<file path="src/rtl/bcd_to_bin_seq.sv">
// Multi-cycle signed BCD to two's-complement binary decoder (reverse double-dabble).
// Accepts {sign, BCD digits} and returns an (N+1)-bit two's-complement value plus an
// error flag for invalid digits or out-of-range magnitudes. Valid/ready on both sides.
`timescale 1ns/1ps
module bcd_to_bin_seq #(
  parameter  int N      = 7,
  localparam int DIGITS = N / 3 + 1
) (
  input  logic              clk,
  input  logic              rst,
  input  logic              in_valid,
  output logic              in_ready,
  input  logic [4*DIGITS:0] bcd_in,
  output logic              out_valid,
  input  logic              out_ready,
  output logic [N:0]        binary_out,
  output logic              err
);

  localparam int BW = 4 * DIGITS;
  localparam int CW = $clog2(BW);
  localparam logic [BW-1:0] MAX_POS = BW'((2 ** N) - 1);
  localparam logic [BW-1:0] MAX_NEG = BW'(2 ** N);

  typedef enum logic [1:0] {IDLE, SHIFT, FIX, DONE} state_t;

  state_t          state, state_nx;
  logic [BW-1:0]   bcd_reg;
  logic [BW-1:0]   acc;
  logic [CW-1:0]   cnt;
  logic            sign_reg;
  logic            bad_digit;

  logic [2*BW-1:0] shifted;
  logic [BW-1:0]   bcd_nx;
  logic [BW-1:0]   acc_nx;
  logic            in_bad;
  logic [N:0]      fix_bin;
  logic            fix_err;

  assign in_ready  = (state == IDLE);
  assign out_valid = (state == DONE);

  // State register.
  // NOTE: sequential state uses non-blocking assignments so every register samples
  // pre-edge values regardless of block evaluation order.
  always_ff @(posedge clk or posedge rst) begin
    if (rst) state <= IDLE;
    else     state <= state_nx;
  end

  // Next-state logic.
  // NOTE: the default is assigned first so no path leaves state_nx unassigned (no latch).
  always_comb begin
    state_nx = state;
    unique case (state)
      IDLE:  if (in_valid)                   state_nx = SHIFT;
      SHIFT: if (cnt == CW'(BW - 1))         state_nx = FIX;
      FIX:                                   state_nx = DONE;
      DONE:  if (out_ready)                  state_nx = IDLE;
      default:                               state_nx = IDLE;
    endcase
  end

  // One reverse double-dabble step: shift {bcd, acc} right, then correct digits >= 8.
  always_comb begin
    shifted = {bcd_reg, acc} >> 1;
    bcd_nx  = shifted[2*BW-1:BW];
    acc_nx  = shifted[BW-1:0];
    for (int i = 0; i < DIGITS; i++) begin
      if (bcd_nx[4*i +: 4] >= 4'd8) bcd_nx[4*i +: 4] = bcd_nx[4*i +: 4] - 4'd3;
    end
  end

  // Flag any incoming digit above 9.
  always_comb begin
    in_bad = 1'b0;
    for (int i = 0; i < DIGITS; i++) begin
      if (bcd_in[4*i +: 4] > 4'd9) in_bad = 1'b1;
    end
  end

  // Range check, saturation and sign application on the finished magnitude.
  always_comb begin
    fix_bin = acc[N:0];
    fix_err = 1'b0;
    if (bad_digit) begin
      fix_bin = '0;
      fix_err = 1'b1;
    end else if (!sign_reg && acc > MAX_POS) begin
      fix_bin = {1'b0, {N{1'b1}}};
      fix_err = 1'b1;
    end else if (sign_reg && acc > MAX_NEG) begin
      fix_bin = {1'b1, {N{1'b0}}};
      fix_err = 1'b1;
    end else if (sign_reg) begin
      fix_bin = (~acc[N:0]) + 1'b1;
    end
  end

  // Datapath: capture on accept, shift in SHIFT, publish result in FIX.
  always_ff @(posedge clk or posedge rst) begin
    if (rst) begin
      bcd_reg    <= '0;
      acc        <= '0;
      cnt        <= '0;
      sign_reg   <= 1'b0;
      bad_digit  <= 1'b0;
      binary_out <= '0;
      err        <= 1'b0;
    end else begin
      unique case (state)
        IDLE: if (in_valid) begin
          bcd_reg   <= bcd_in[BW-1:0];
          sign_reg  <= bcd_in[BW];
          acc       <= '0;
          cnt       <= '0;
          bad_digit <= in_bad;
        end
        SHIFT: begin
          bcd_reg <= bcd_nx;
          acc     <= acc_nx;
          cnt     <= cnt + 1'b1;
        end
        FIX: begin
          binary_out <= fix_bin;
          err        <= fix_err;
        end
        default: ;
      endcase
    end
  end

endmodule
</file>
<file path="config.mk">
export PLATFORM = asap7
export DESIGN_NAME = bcd_to_bin_seq
export DESIGN_NICKNAME = d
export VERILOG_FILES = /design/src/rtl/bcd_to_bin_seq.sv
export SDC_FILE = /design/constraint.sdc
export NUM_CORES = 1
export LEC_CHECK = 0
export BUFFER_PORTS_ARGS = -buffer_cell BUFx2_ASAP7_75t_R
export CAP_MARGIN = 20
export CORE_MARGIN = 1
export CORE_UTILIZATION = 33
export CORNER = TC
export CTS_CLUSTER_SIZE = 30
export DETAILED_ROUTE_END_ITERATION = 12
export GPL_TIMING_DRIVEN = 0
export SYNTH_ARGS = -nofsm -noshare
export SYNTH_HDL_FRONTEND = slang
export SYNTH_SLANG_ARGS = --single-unit
</file>
<file path="constraint.sdc">
# times in ps, capacitances in fF
create_clock -name clk -period 329 [get_ports clk]
set_input_delay 32.9 -clock clk [delete_from_list [all_inputs] [get_ports clk]]
set_output_delay 32.9 -clock clk [all_outputs]
set_load 0.5 [all_outputs]
</file>
## Word level (Yosys, flattened, before mapping)

Cells that the tools add are included.

- Eq/ne operators: 7
- Magnitude comparators: 8
- Mux-type cells: 23
- Multipliers: 0
- Shift-type cells: 0
- Divide/modulo/power cells: 0
- Reductions and logical operators: 8
- Bitwise gates (word level): 1
- $add $sub $neg: 5

Operators by type and width:

| kind | count |
|---|---|
| one-hot mux 12 bit (2 select lines) | 2 |
| two-way mux 8 bit | 4 |
| two-way mux 12 bit | 2 |
| two-way mux 4 bit | 4 |
| greater-than comparator 12 x 7 -> 1 bit, second input constant | 1 |
| greater-than comparator 12 x 8 -> 1 bit, second input constant | 1 |
| greater-than comparator 4 bit, second input constant | 3 |
| adder 8 x 1 -> 8 bit, second input constant | 1 |
| >= comparator 4 bit, second input constant | 2 |
| inverter 8 bit | 1 |
| one-hot mux 2 bit (4 select lines) | 1 |
| one-hot mux 4 bit (2 select lines) | 1 |
| subtractor 4 x 2 -> 4 bit, second input constant | 2 |
| two-way mux 1 bit | 6 |
| two-way mux 2 bit | 3 |
| adder 4 x 1 -> 4 bit, second input constant | 1 |
| equality test 2 bit, second input constant | 2 |
| equality test 4 bit, second input constant | 1 |
| >= comparator 3 x 4 -> 1 bit, second input constant | 1 |
| inequality test 2 bit, second input constant | 2 |
| AND reduction 2 bit | 2 |
| subtractor 3 x 2 -> 4 bit, second input constant | 1 |
| AND reduction 3 bit | 1 |
| equality test 2 x 1 -> 1 bit, second input constant | 1 |
| other kinds (5) | 6 |

- Flip-flop bits (word level): 41
- Bits in read-only memories: 0
- Bits in latches: 0
- Output and inout bits: 11
- Bits in writable memories: 0
- Word-level logic and storage cells: 60
- Memories kept: 0
- Input port bits: 17

## Longest topological paths before layout

Gate-level depths: netlist of run 1.

- Depth after elaboration: 6
- Depth in mapped cells: 6
- Depth with buffers taken out: 4

## Worst setup path after synthesis of run 1

Ideal clock, no wire load.

- Kind: flip-flop to flip-flop
- Start point: register acc[2]
- End point: register binary_out[1]
- Path slack: 84.0 ps
- Clock period less this slack: 245.0 ps
- Arrival time: 223.9 ps
- Path buffers: 0
- Data required time: 307.9 ps
- Cell stages (with the launch flop): 5
- Library setup time: 21.1 ps
- Cells stage by stage: DFFASRHQNx1 -> AND5x2 -> AND4x1 -> OA211x2 -> AO221x2

- Longest elaborated chain between the ends: 5
- Elaborated cells between the ends (all ways): 7
- Those cells by class: order compare: 2; mux: 3; reduce/logical: 2

Ends and longest elaborated chain:

| item | line | text |
|---|---|---|
| start, declared | 29 | `logic [BW-1:0] acc;` |
| start signal, assigned | 122 | `acc <= acc_nx;` |
| greater-than comparator 12 x 8 -> 1 bit | 93 | `end else if (sign_reg && acc > MAX_NEG) begin` |
| logical AND 1 bit | 93 |  |
| two-way mux 8 bit | 93 |  |
| two-way mux 8 bit (*) | 90 | `end else if (!sign_reg && acc > MAX_POS) begin` |
| two-way mux 8 bit (*) | 87 | `if (bad_digit) begin` |
| end signal, assigned | 126 | `binary_out <= fix_bin;` |
| end, declared | 16 | `output logic [N:0] binary_out,` |

Mark *: on every way between the ends. The rest lies on a longest branch, timed or not.
A chain may end at the register's enable or synchronous reset.

## Worst setup path after layout of run 1

- Start point: register acc[2]
- End point: register binary_out[4]

- Longest elaborated chain between the ends: 6
- Elaborated cells between the ends (all ways): 10
- Those cells by class: add/sub: 1; order compare: 2; mux: 4; bitwise: 1; reduce/logical: 2

Ends and longest elaborated chain:

| item | line | text |
|---|---|---|
| inverter 8 bit | 97 | `fix_bin = (~acc[N:0]) + 1'b1;` |
| adder 8 x 1 -> 8 bit | 97 |  |
| two-way mux 8 bit | 96 | `end else if (sign_reg) begin` |
| two-way mux 8 bit | 93 |  |
| two-way mux 8 bit (*) | 90 |  |
| two-way mux 8 bit (*) | 87 |  |

Marks and branches as above.

==> impl_metrics.py, run 1 <==
metrics = {
    "timing": {
        "rsz0062_at_grt": "no",
        "tightest_slew_ps": 73.9,
        "finalHoldViolations": 0,
        "worst_slack_ps": 65.2,
        "fin_crit_sh": 0.802,
        "relSlewSlack": 0.769,
        "skew_ps": 6.27,
        "finalSetupTns_ps": 0,
        "setup_viol_count_final": 0,
        "period_needed_ps": 264,
        "fmax_ghz": 3.79,
        "final_max_slew_viol_count": 0,
    },
    "power": {
        "vdd_drop_max_mv": 5.58,
        "p_per_area_mw_per_mm2": 22300,
        "p_leak_nw": 27.3,
    },
    "logic_synthesis": {
        "ys_warn_count": 1,
        "synth_comb_area_leader": "compound AO/OA/AOI/OAI gates",
        "ys_types": 38,
        "avgSynthCellArea_um2": 0.155,
        "ys_ff_latch": 41,
        "ys_async_sr_fraction": 1.00,
        "syn_area_um2": 34.4,
        "netlist_instances": 222,
        "synth_simple_gate_area_share": 0.147,
        "synth_fa_ha_area_frac": 0,
        "synth_compound_area_frac": 0.278,
        "synth_xor_area_frac": 0.0373,
        "synth_top_flop_cell": "DFFASRHQNx1",
        "ys_seq_area_frac": 0.452,
    },
    "floorplan": {
        "coreArea_um2": 101,
        "dieArea_um2": 149,
        "die_x_um": 12.2,
        "fp-row-count": 37,
        "ios": 28,
        "initial_core_util": 0.339,
        "die_y_um": 12.2,
    },
    "route": {
        "vias": 2330,
        "drc": 0,
        "finalWirelength_um": 613,
        "routedWlPerCell_um": 1.62,
        "first_pass_iters": 3,
        "drt_iter0_markers": 57,
        "via_per_inst": 6.16,
        "final_antenna_net_count": 0,
    },
    "clock_network": {
        "cts_setup_buffers": 0,
        "cts_sinks": 41,
        "cts_hold_buffers": 6,
        "cts_max_level": 2,
        "clk_latency_ps": 56,
        "cts_tree": "built",
        "cts-buffers-inserted": 5,
        "cts_buffer_depth": 2,
        "cts.repair.resized": 0,
        "cts-root-buf": "BUFx2",
        "clkTransAtPathRegs_ps": 42,
    },
    "global_routing": {
        "grt_overflow": 0,
        "grt_first_pass_wirelength_um": 1030,
        "grt_pass1_vias": 2205,
        "grt_max_degree": 33,
        "track_usage": 0.0528,
    },
    "placement": {
        "dp.cells": 364,
        "port_buffers": 27,
        "dpl_worst_slack_ps": 70.8,
        "finalWeightedCongestion": 0.511,
        "place_hpwl_um": 457,
    },
    "worst_setup_path": {
        "timing.rr.end": "binary_out[4]",
        "reg2reg_from": "acc[2]",
        "rr_worst_depth": 4,
        "cp.arrival_ps": 303,
        "endpoint_kind": "register",
        "worstSetupPathType": "register to register",
        "cp.required_ps": 368,
        "r2r_setup_slack_ps": 65,
        "cp_max_fo": 6,
        "start_kind": "register",
        "cp-startpoint": "acc[2]",
    },
    "hold_path": {
        "whs_path_depth": 2,
        "min_from": "in_valid",
        "hp-class": "input port to register",
        "worstHoldEndpoint": "bcd_reg[11]",
    },
    "layout": {
        "seqCellArea_um2": 15.5,
        "instances_no_fill": 378,
        "diodes": 0,
        "nets": 320,
        "multi_input_area_um2": 15.9,
        "layout-drive-gt1-share": 0.365,
        "n_fill_cell": 511,
        "area_growth_pct": 21.4,
        "final_core_util": 0.412,
    },
    "run_status": {
        "status": "complete, no violations",
    },
    "job": {
        "maxCapViolCount": 0,
    },
}
layer usage:
metal | wire length (µm) | track usage | share of wire
M2 | 255 | 0.123 | 0.42
M3 | 298 | 0.104 | 0.49
M4 | 50 | 0.0209 | 0.082
M5 | 8 | 0.00995 | 0.013
M6 | 0 | 0 | 0
M7 | 0 | 0 | 0
power breakdown:
part	internal, mW	switching (mW)
combinational	0.275	0.268
sequential	0.245	0.0594
clock	0.0308	0.0518
synthesized netlist by cell type (3+ instances only):
library cell | number | share of area
DFFASRHQNx1 | 41 | 0.45
INVx1 | 27 | 0.034
AO21x1 | 13 | 0.033
OAI22x1 | 13 | 0.055
OA21x2 | 11 | 0.033
NOR2x1 | 10 | 0.025
OAI21x1 | 9 | 0.031
BUFx2 | 7 | 0.015
OR2x2 | 7 | 0.018
OR3x1 | 7 | 0.018
XNOR2x2 | 7 | 0.033
AND2x2 | 6 | 0.015
NAND2x1 | 6 | 0.015
OA211x2 | 6 | 0.020
AO221x2 | 5 | 0.023
AOI22x1 | 5 | 0.021
AO221x1 | 4 | 0.017
BUFx6f | 4 | 0.017
AND3x1 | 3 | 0.0076
AO31x2 | 3 | 0.020
AOI21x1 | 3 | 0.010
BUFx3 | 3 | 0.0076
critical path: stages (launching register included):
cell	delay [ps]
DFFASRHQNx1	90
AND5x2	56
AND4x1	33
OA211x2	35
AO221x2	32
placed cells by master (no fill, tap or decap), types with 7 or more instances in the layout:
cell type    instances
OR2x2                7
OR3x1                7
TIEHIx1             41
INVx1               26
AO21x1              13
BUFx2               45
XNOR2x2              7
DFFASRHQNx1         41
OAI22x1             13
OA21x2              11
OAI21x1              9
NOR2x1              10
worst max path at each step:
stage | end | slack (ps) | cells after the start
2_1_floorplan | binary_out[1] | 84 | 4
3_3_place_gp | binary_out[2] | 72 | 4
4_1_cts | binary_out[4] | 63 | 4
6_report | binary_out[4] | 65 | 4
5_1_grt | binary_out[4] | 57 | 4
3_5_place_dp | binary_out[2] | 71 | 4
per-stage QoR:
step                hold slack, ps  power, mW  area [µm²]
global route                  1.58      0.971        41.7
finish                        2.92      0.930        41.7
detailed placement            45.6      0.856        40.6
global placement              56.8      0.848        40.3
CTS                           2.84      0.936        41.7
floorplan                     40.5      0.780        36.1
area by class of cell:
cell class	count	share of cell area
Buffer	16	0.0381
Clock buffer	6	0.0136
Clock inverter	2	0.00349
Inverter	29	0.0314
Multi-Input combinational cell	135	0.381
Sequential cell	41	0.372
Tap cell	74	0.0517
Tie cell	41	0.0430
Timing Repair Buffer	34	0.0653
kinds of logic after synthesis:
logic type,count (synthesis)
DFF,41
xor gates and xnor gates,8
and+or+nand+nor,51
AOI/OAI and AO/OA,76
buffers and inverters,45
other,1
No activity file was read; power rests on OpenSTA's default activity.
==> run 2: changes to the inputs <==
clock period = 260 ps   (was 329 ps; I/O delays follow)
==> run 2 against run 1 <==
Against the previous run: global-route usage barely moved; largest power group unchanged; maximum frequency grew 5.6%; first-iteration DRC count increased by 7.0%; final area up 1.4%; largest cell class unchanged; power rose by 28%; combinational power grew 29%.
==> impl_metrics.py, run 2 (same netlist as run 1, synthesis figures left out) <==
metrics = {
    "route": {
        "m2Wirelength_um": 252,
        "drt_iter0_markers": 61,
        "drc": 0,
        "vias": 2337,
        "wl_m3_um": 305,
        "finalWirelength_um": 616,
        "first_pass_iters": 3,
        "via_per_inst": 6.07,
        "final_antenna_net_count": 0,
        "routedWlPerCell_um": 1.60,
        "wl_m4_um": 49,
    },
    "global_routing": {
        "track_usage": 0.0531,
        "grt_pass1_vias": 2223,
        "grt_max_degree": 33,
        "grt_first_pass_wirelength_um": 1040,
        "grt_overflow": 0,
    },
    "floorplan": {
        "die_y_um": 12.2,
        "fp-row-count": 37,
        "die_x_um": 12.2,
        "ios": 28,
        "dieArea_um2": 149,
        "coreArea_um2": 101,
        "initial_core_util": 0.339,
    },
    "worst_setup_path": {
        "timing.rr.end": "binary_out[4]",
        "cp.required_ps": 299,
        "path_depth": 5,
        "reg2reg_from": "acc[1]",
        "worstSetupPathType": "register to register",
        "critPathMaxStageDelay_ps": 66,
        "cp_max_fo": 7,
        "r2r_setup_slack_ps": 10,
        "path_cells": "BUFx6f, AND5x2, AND4x1, OA211x2, AO221x2",
        "crit_family": "simple AND/OR/NAND/NOR gates",
        "start_kind": "register",
        "rr_worst_depth": 5,
        "endpoint_kind": "register",
        "slowest_stage": "DFFASRHQNx1",
        "cp.arrival_ps": 289,
        "timing.critical_path.buf_inv": 1,
    },
    "timing": {
        "finalSetupTns_ps": 0,
        "period_needed_ps": 250,
        "fmax_ghz": 4.00,
        "holdWs_ps": 2.05,
        "finalHoldViolations": 0,
        "final_max_slew_viol_count": 0,
        "relSlewSlack": 0.772,
        "skew_ps": 6.07,
        "fin_crit_sh": 0.961,
        "tightest_slew_ps": 73.0,
        "rsz0062_at_grt": "no",
        "setup_viol_count_final": 0,
    },
    "clock_network": {
        "clk_latency_ps": 55,
        "cts-buffers-inserted": 5,
        "cts.repair.resized": 0,
        "cts_tree": "built",
        "cts_max_level": 2,
        "clkTransAtPathRegs_ps": 41,
        "cts-root-buf": "BUFx2",
        "cts_buffer_depth": 2,
        "cts_sinks": 41,
    },
    "power": {
        "vdd_drop_max_mv": 7.02,
        "p_per_area_mw_per_mm2": 28000,
        "p_leak_nw": 28.2,
        "p_total_mw": 1.19,
    },
    "layout": {
        "post-route-cell-area_um2": 42.3,
        "diodes": 0,
        "nets": 327,
        "n_fill_cell": 515,
        "seqCellArea_um2": 15.5,
        "area_growth_pct": 23.1,
        "final_cell_mix": "47 x BUFx2, 41 x DFFASRHQNx1, 41 x TIEHIx1",
        "layout-drive-gt1-share": 0.379,
        "multi_input_area_um2": 15.9,
        "layout_commonest_cell": "BUFx2",
        "final_core_util": 0.417,
    },
    "hold_path": {
        "min_from": "bcd_in[8]",
        "whs_path_depth": 4,
        "hp-class": "input port to register",
        "worstHoldEndpoint": "bcd_reg[8]",
    },
    "job": {
        "maxCapViolCount": 0,
    },
    "placement": {
        "finalWeightedCongestion": 0.511,
        "place_hpwl_um": 457,
        "port_buffers": 27,
        "postPlaceCellArea_um2": 40.6,
    },
    "run_status": {
        "status": "complete, no violations",
    },
}
==> run 2: layer usage <==
layer  up-vias  track usage  share of wire
M1         915            -              -
M2        1326        0.124           0.41
M3          85        0.105           0.50
M4          11       0.0209          0.080
M5           0      0.00995          0.015
M6           0            0              0
M7           -            0              0
==> run 2: through the flow <==
stage	setup slack (ps)	instances
floorplan	15.0	262
finish	10.3	385
global placement	2.87	363
CTS	2.58	381
detailed placement	1.80	364
global route	0.772	385
==> run 2: worst max path at each step <==
stage	from	endpoint	slack, ps
after floorplan	acc[2]	binary_out[1]	15
after global placement	acc[2]	binary_out[2]	3
after detailed placement	acc[2]	binary_out[2]	2
after CTS	acc[4]	binary_out[4]	3
after global routing	acc[1]	binary_out[4]	0.8
final	acc[1]	binary_out[4]	10
==> run 2: repair_timing <==
item                                    CTS  global route
hold buffers                              7             1
pin swaps                                 0             1
endpoints found under the hold margin    13             1
endpoints found under the setup margin    5             1
setup buffers                             2             3
==> run 2: power by group <==
part           internal [mW]  switching [mW]  leakage (nW)
sequential             0.309          0.0700          7.12
clock                 0.0390          0.0654         0.801
combinational          0.357           0.346          20.3
total                  0.705           0.482          28.2
==> run 2: cell type report <==
type | instances | share of cell area
clock inverters | 2 | 0.00344
tie cells | 41 | 0.0424
inverters | 29 | 0.0310
well taps | 74 | 0.0510
repair buffers | 41 | 0.0782
flip-flops and latches | 41 | 0.367
clock buffers | 6 | 0.0134
multi-input cells | 135 | 0.376
plain buffers | 16 | 0.0375
==> run 2: worst min-delay path, stage by stage <==
cell and delay, ps:
BUFx2 15, INVx1 6, OA211x2 24, AOI21x1 8
==> run 3: changes to the inputs <==
ABC_AREA = 1   (was unset)
==> run 3 against run 2 <==
Against the previous run: sequential cell count stayed put; register-to-register slack better by 2 ps; worst hold slack worse by 0.45 ps.
==> impl_metrics.py, run 3 <==
metrics = {
    "run_status": {
        "status": "complete, no violations",
    },
    "power": {
        "p_per_area_mw_per_mm2": 24800,
        "combPwrFrac": 0.592,
        "switchingPower_uw": 491,
        "p_int_uw": 579,
        "p_sw_frac": 0.459,
        "p_total_mw": 1.07,
        "vdd_drop_max_mv": 6.31,
        "power.share.clock": 0.095,
        "p_leak_nw": 29.3,
        "p_seq_frac": 0.313,
    },
    "clock_network": {
        "cts-buffers-inserted": 5,
        "cts_buffer_depth": 2,
        "clkTransAtPathRegs_ps": 43,
        "cts_sinks": 41,
        "cts-root-buf": "BUFx2",
        "cts_tree": "built",
        "cts_max_level": 2,
        "clk_latency_ps": 56,
        "cts.repair.resized": 0,
    },
    "global_routing": {
        "grt_max_degree": 26,
        "grt_overflow": 0,
        "grt_first_pass_wirelength_um": 1060,
        "track_usage": 0.0531,
        "grt_pass1_vias": 2332,
    },
    "logic_synthesis": {
        "ys_ff_latch": 41,
        "ys_async_sr_fraction": 1.00,
        "synth_common_cells": "41 x DFFASRHQNx1, 34 x INVx1, 22 x OAI21x1",
        "ys_types": 30,
        "ys_warn_count": 1,
        "synth_simple_gate_area_share": 0.156,
        "synth_top_area_cell": "DFFASRHQNx1",
        "synth.most_common_cell": "DFFASRHQNx1",
        "ys_seq_area_frac": 0.440,
        "syn_area_um2": 35.3,
        "synth_comb_area_leader": "compound AO/OA/AOI/OAI gates",
        "synth_top_flop_cell": "DFFASRHQNx1",
        "synth.top_cell.area_share": 0.440,
        "synth_fa_ha_area_frac": 0,
        "synth_compound_area_frac": 0.277,
        "avgSynthCellArea_um2": 0.145,
        "ys_top_cells_by_area": "DFFASRHQNx1 44%, OAI21x1 7.3%, AOI21x1 5.9%",
        "netlist_instances": 243,
        "synth_xor_area_frac": 0.0318,
    },
    "route": {
        "m2Wirelength_um": 231,
        "via_per_inst": 5.82,
        "wl_m4_um": 42,
        "finalWirelength_um": 615,
        "first_pass_iters": 2,
        "routedWlPerCell_um": 1.51,
        "final_antenna_net_count": 0,
        "drt_iter0_markers": 76,
        "dr.max_layer_used": "M5",
        "wl_m3_um": 323,
        "vias": 2367,
        "drc": 0,
    },
    "layout": {
        "area_growth_pct": 22.0,
        "layout-drive-gt1-share": 0.332,
        "final_cell_mix": "47 x BUFx2, 41 x DFFASRHQNx1, 41 x TIEHIx1",
        "final_core_util": 0.407,
        "post-route-cell-area_um2": 43.1,
        "diodes": 0,
        "nets": 347,
        "n_fill_cell": 565,
        "layout_commonest_cell": "BUFx2",
        "multi_input_area_um2": 16.4,
        "seqCellArea_um2": 15.5,
    },
    "hold_path": {
        "hp-class": "input port to register",
    },
    "timing": {
        "fin_crit_sh": 0.952,
        "final_max_slew_viol_count": 0,
        "finalSetupTns_ps": 0,
        "relSlewSlack": 0.647,
        "finalHoldViolations": 0,
        "rsz0062_at_grt": "no",
        "tightest_slew_ps": 113,
        "fmax_ghz": 4.04,
        "period_needed_ps": 248,
        "skew_ps": 6.14,
        "holdWs_ps": 1.60,
        "setup_viol_count_final": 0,
    },
    "worst_setup_path": {
        "start_kind": "register",
        "slowest_stage": "DFFASRHQNx1",
        "endpoint_kind": "register",
        "cp_max_fo": 8,
        "cp.arrival_ps": 290,
        "critPathMaxStageDelay_ps": 81,
        "worstSetupPathType": "register to register",
        "cp.required_ps": 302,
        "path_cells": "NAND2x2, NOR2x2, NAND2x2, INVx3, NAND2x2, NAND2x2, INVx3, OAI21x1, NAND2x2",
        "crit_top_cell": "NAND2x2",
    },
    "placement": {
        "port_buffers": 27,
        "postPlaceCellArea_um2": 41.5,
        "finalWeightedCongestion": 0.527,
        "place_hpwl_um": 461,
    },
    "floorplan": {
        "dieArea_um2": 152,
        "ios": 28,
        "die_y_um": 12.3,
        "coreArea_um2": 106,
        "initial_core_util": 0.334,
        "fp-row-count": 38,
        "die_x_um": 12.3,
    },
    "job": {
        "maxCapViolCount": 0,
    },
}
==> run 3: area by class of cell <==
cell class,instances,area share
Timing Repair Buffer,40,0.0715
Buffer,11,0.0301
Multi-Input combinational cell,149,0.381
Sequential cell,41,0.361
Clock inverter,2,0.00373
Clock buffer,6,0.0125
Tap cell,76,0.0515
Tie cell,41,0.0417
Inverter,41,0.0471
==> run 3: cell families (layout without fill, tap and decap cells) <==
family	count (synthesis)	in the layout
XOR/XNOR	7	7
flip-flops	41	41
AND/OR/NAND/NOR	56	56
buffers and inverters	52	100
other	1	41
AO/OA/AOI/OAI	86	86
==> run 3: worst max-delay path: cells and delay by family, from the launching register on <==
kind,cells,cell delay [ps]
AOI/OAI and AO/OA,1,14
DFF,1,81
buffers and inverters,2,22
and+or+nand+nor,6,115
==> run 3: timing repair <==
action | in CTS | in global routing
endpoints found under the hold margin | 30 | 1
hold buffers | 11 | 1
setup buffers | 0 | 0
==> run 3: power by group through the flow <==
| stage | logic [mW] | registers (mW) | clock network, mW |
|---|---|---|---|
| floorplan | 0.555 | 0.334 | 0 |
| CTS | 0.641 | 0.335 | 0.104 |
| detailed placement | 0.635 | 0.341 | 0 |
| finish | 0.633 | 0.334 | 0.102 |
| global route | 0.673 | 0.340 | 0.110 |
| global placement | 0.629 | 0.340 | 0 |
==> run 3: stage by stage <==
step	cells	setup slack, ps
2_1_floorplan	283	24.0
3_3_place_gp	386	14.0
3_5_place_dp	387	11.8
4_1_cts	406	10.7
5_1_grt	407	2.98
6_report	407	12.4
==> run 3: path summary, 6_finish.rpt <==
kind / slack (ps) / from / to / depth (start not counted)
max in group asynchronous: 171 / rst / bad_digit / 4
min in group asynchronous: 5 / rst / binary_out[0] / 3
setup reg to reg: 12 / acc[0] / binary_out[7] / 9
setup / recovery: 12 / acc[0] / binary_out[7] / 9
hold / removal: 2 / bcd_in[1] / bcd_reg[1] / 4
hold reg to reg: 58 / err / err / 1
==> run 3: per-layer routing <==
| layer | vias up | GRT usage |
|---|---|---|
| M1 | 940 | - |
| M2 | 1329 | 0.113 |
| M3 | 78 | 0.112 |
| M4 | 20 | 0.0196 |
| M5 | 0 | 0.0134 |
| M6 | 0 | 0 |
| M7 | - | 0 |
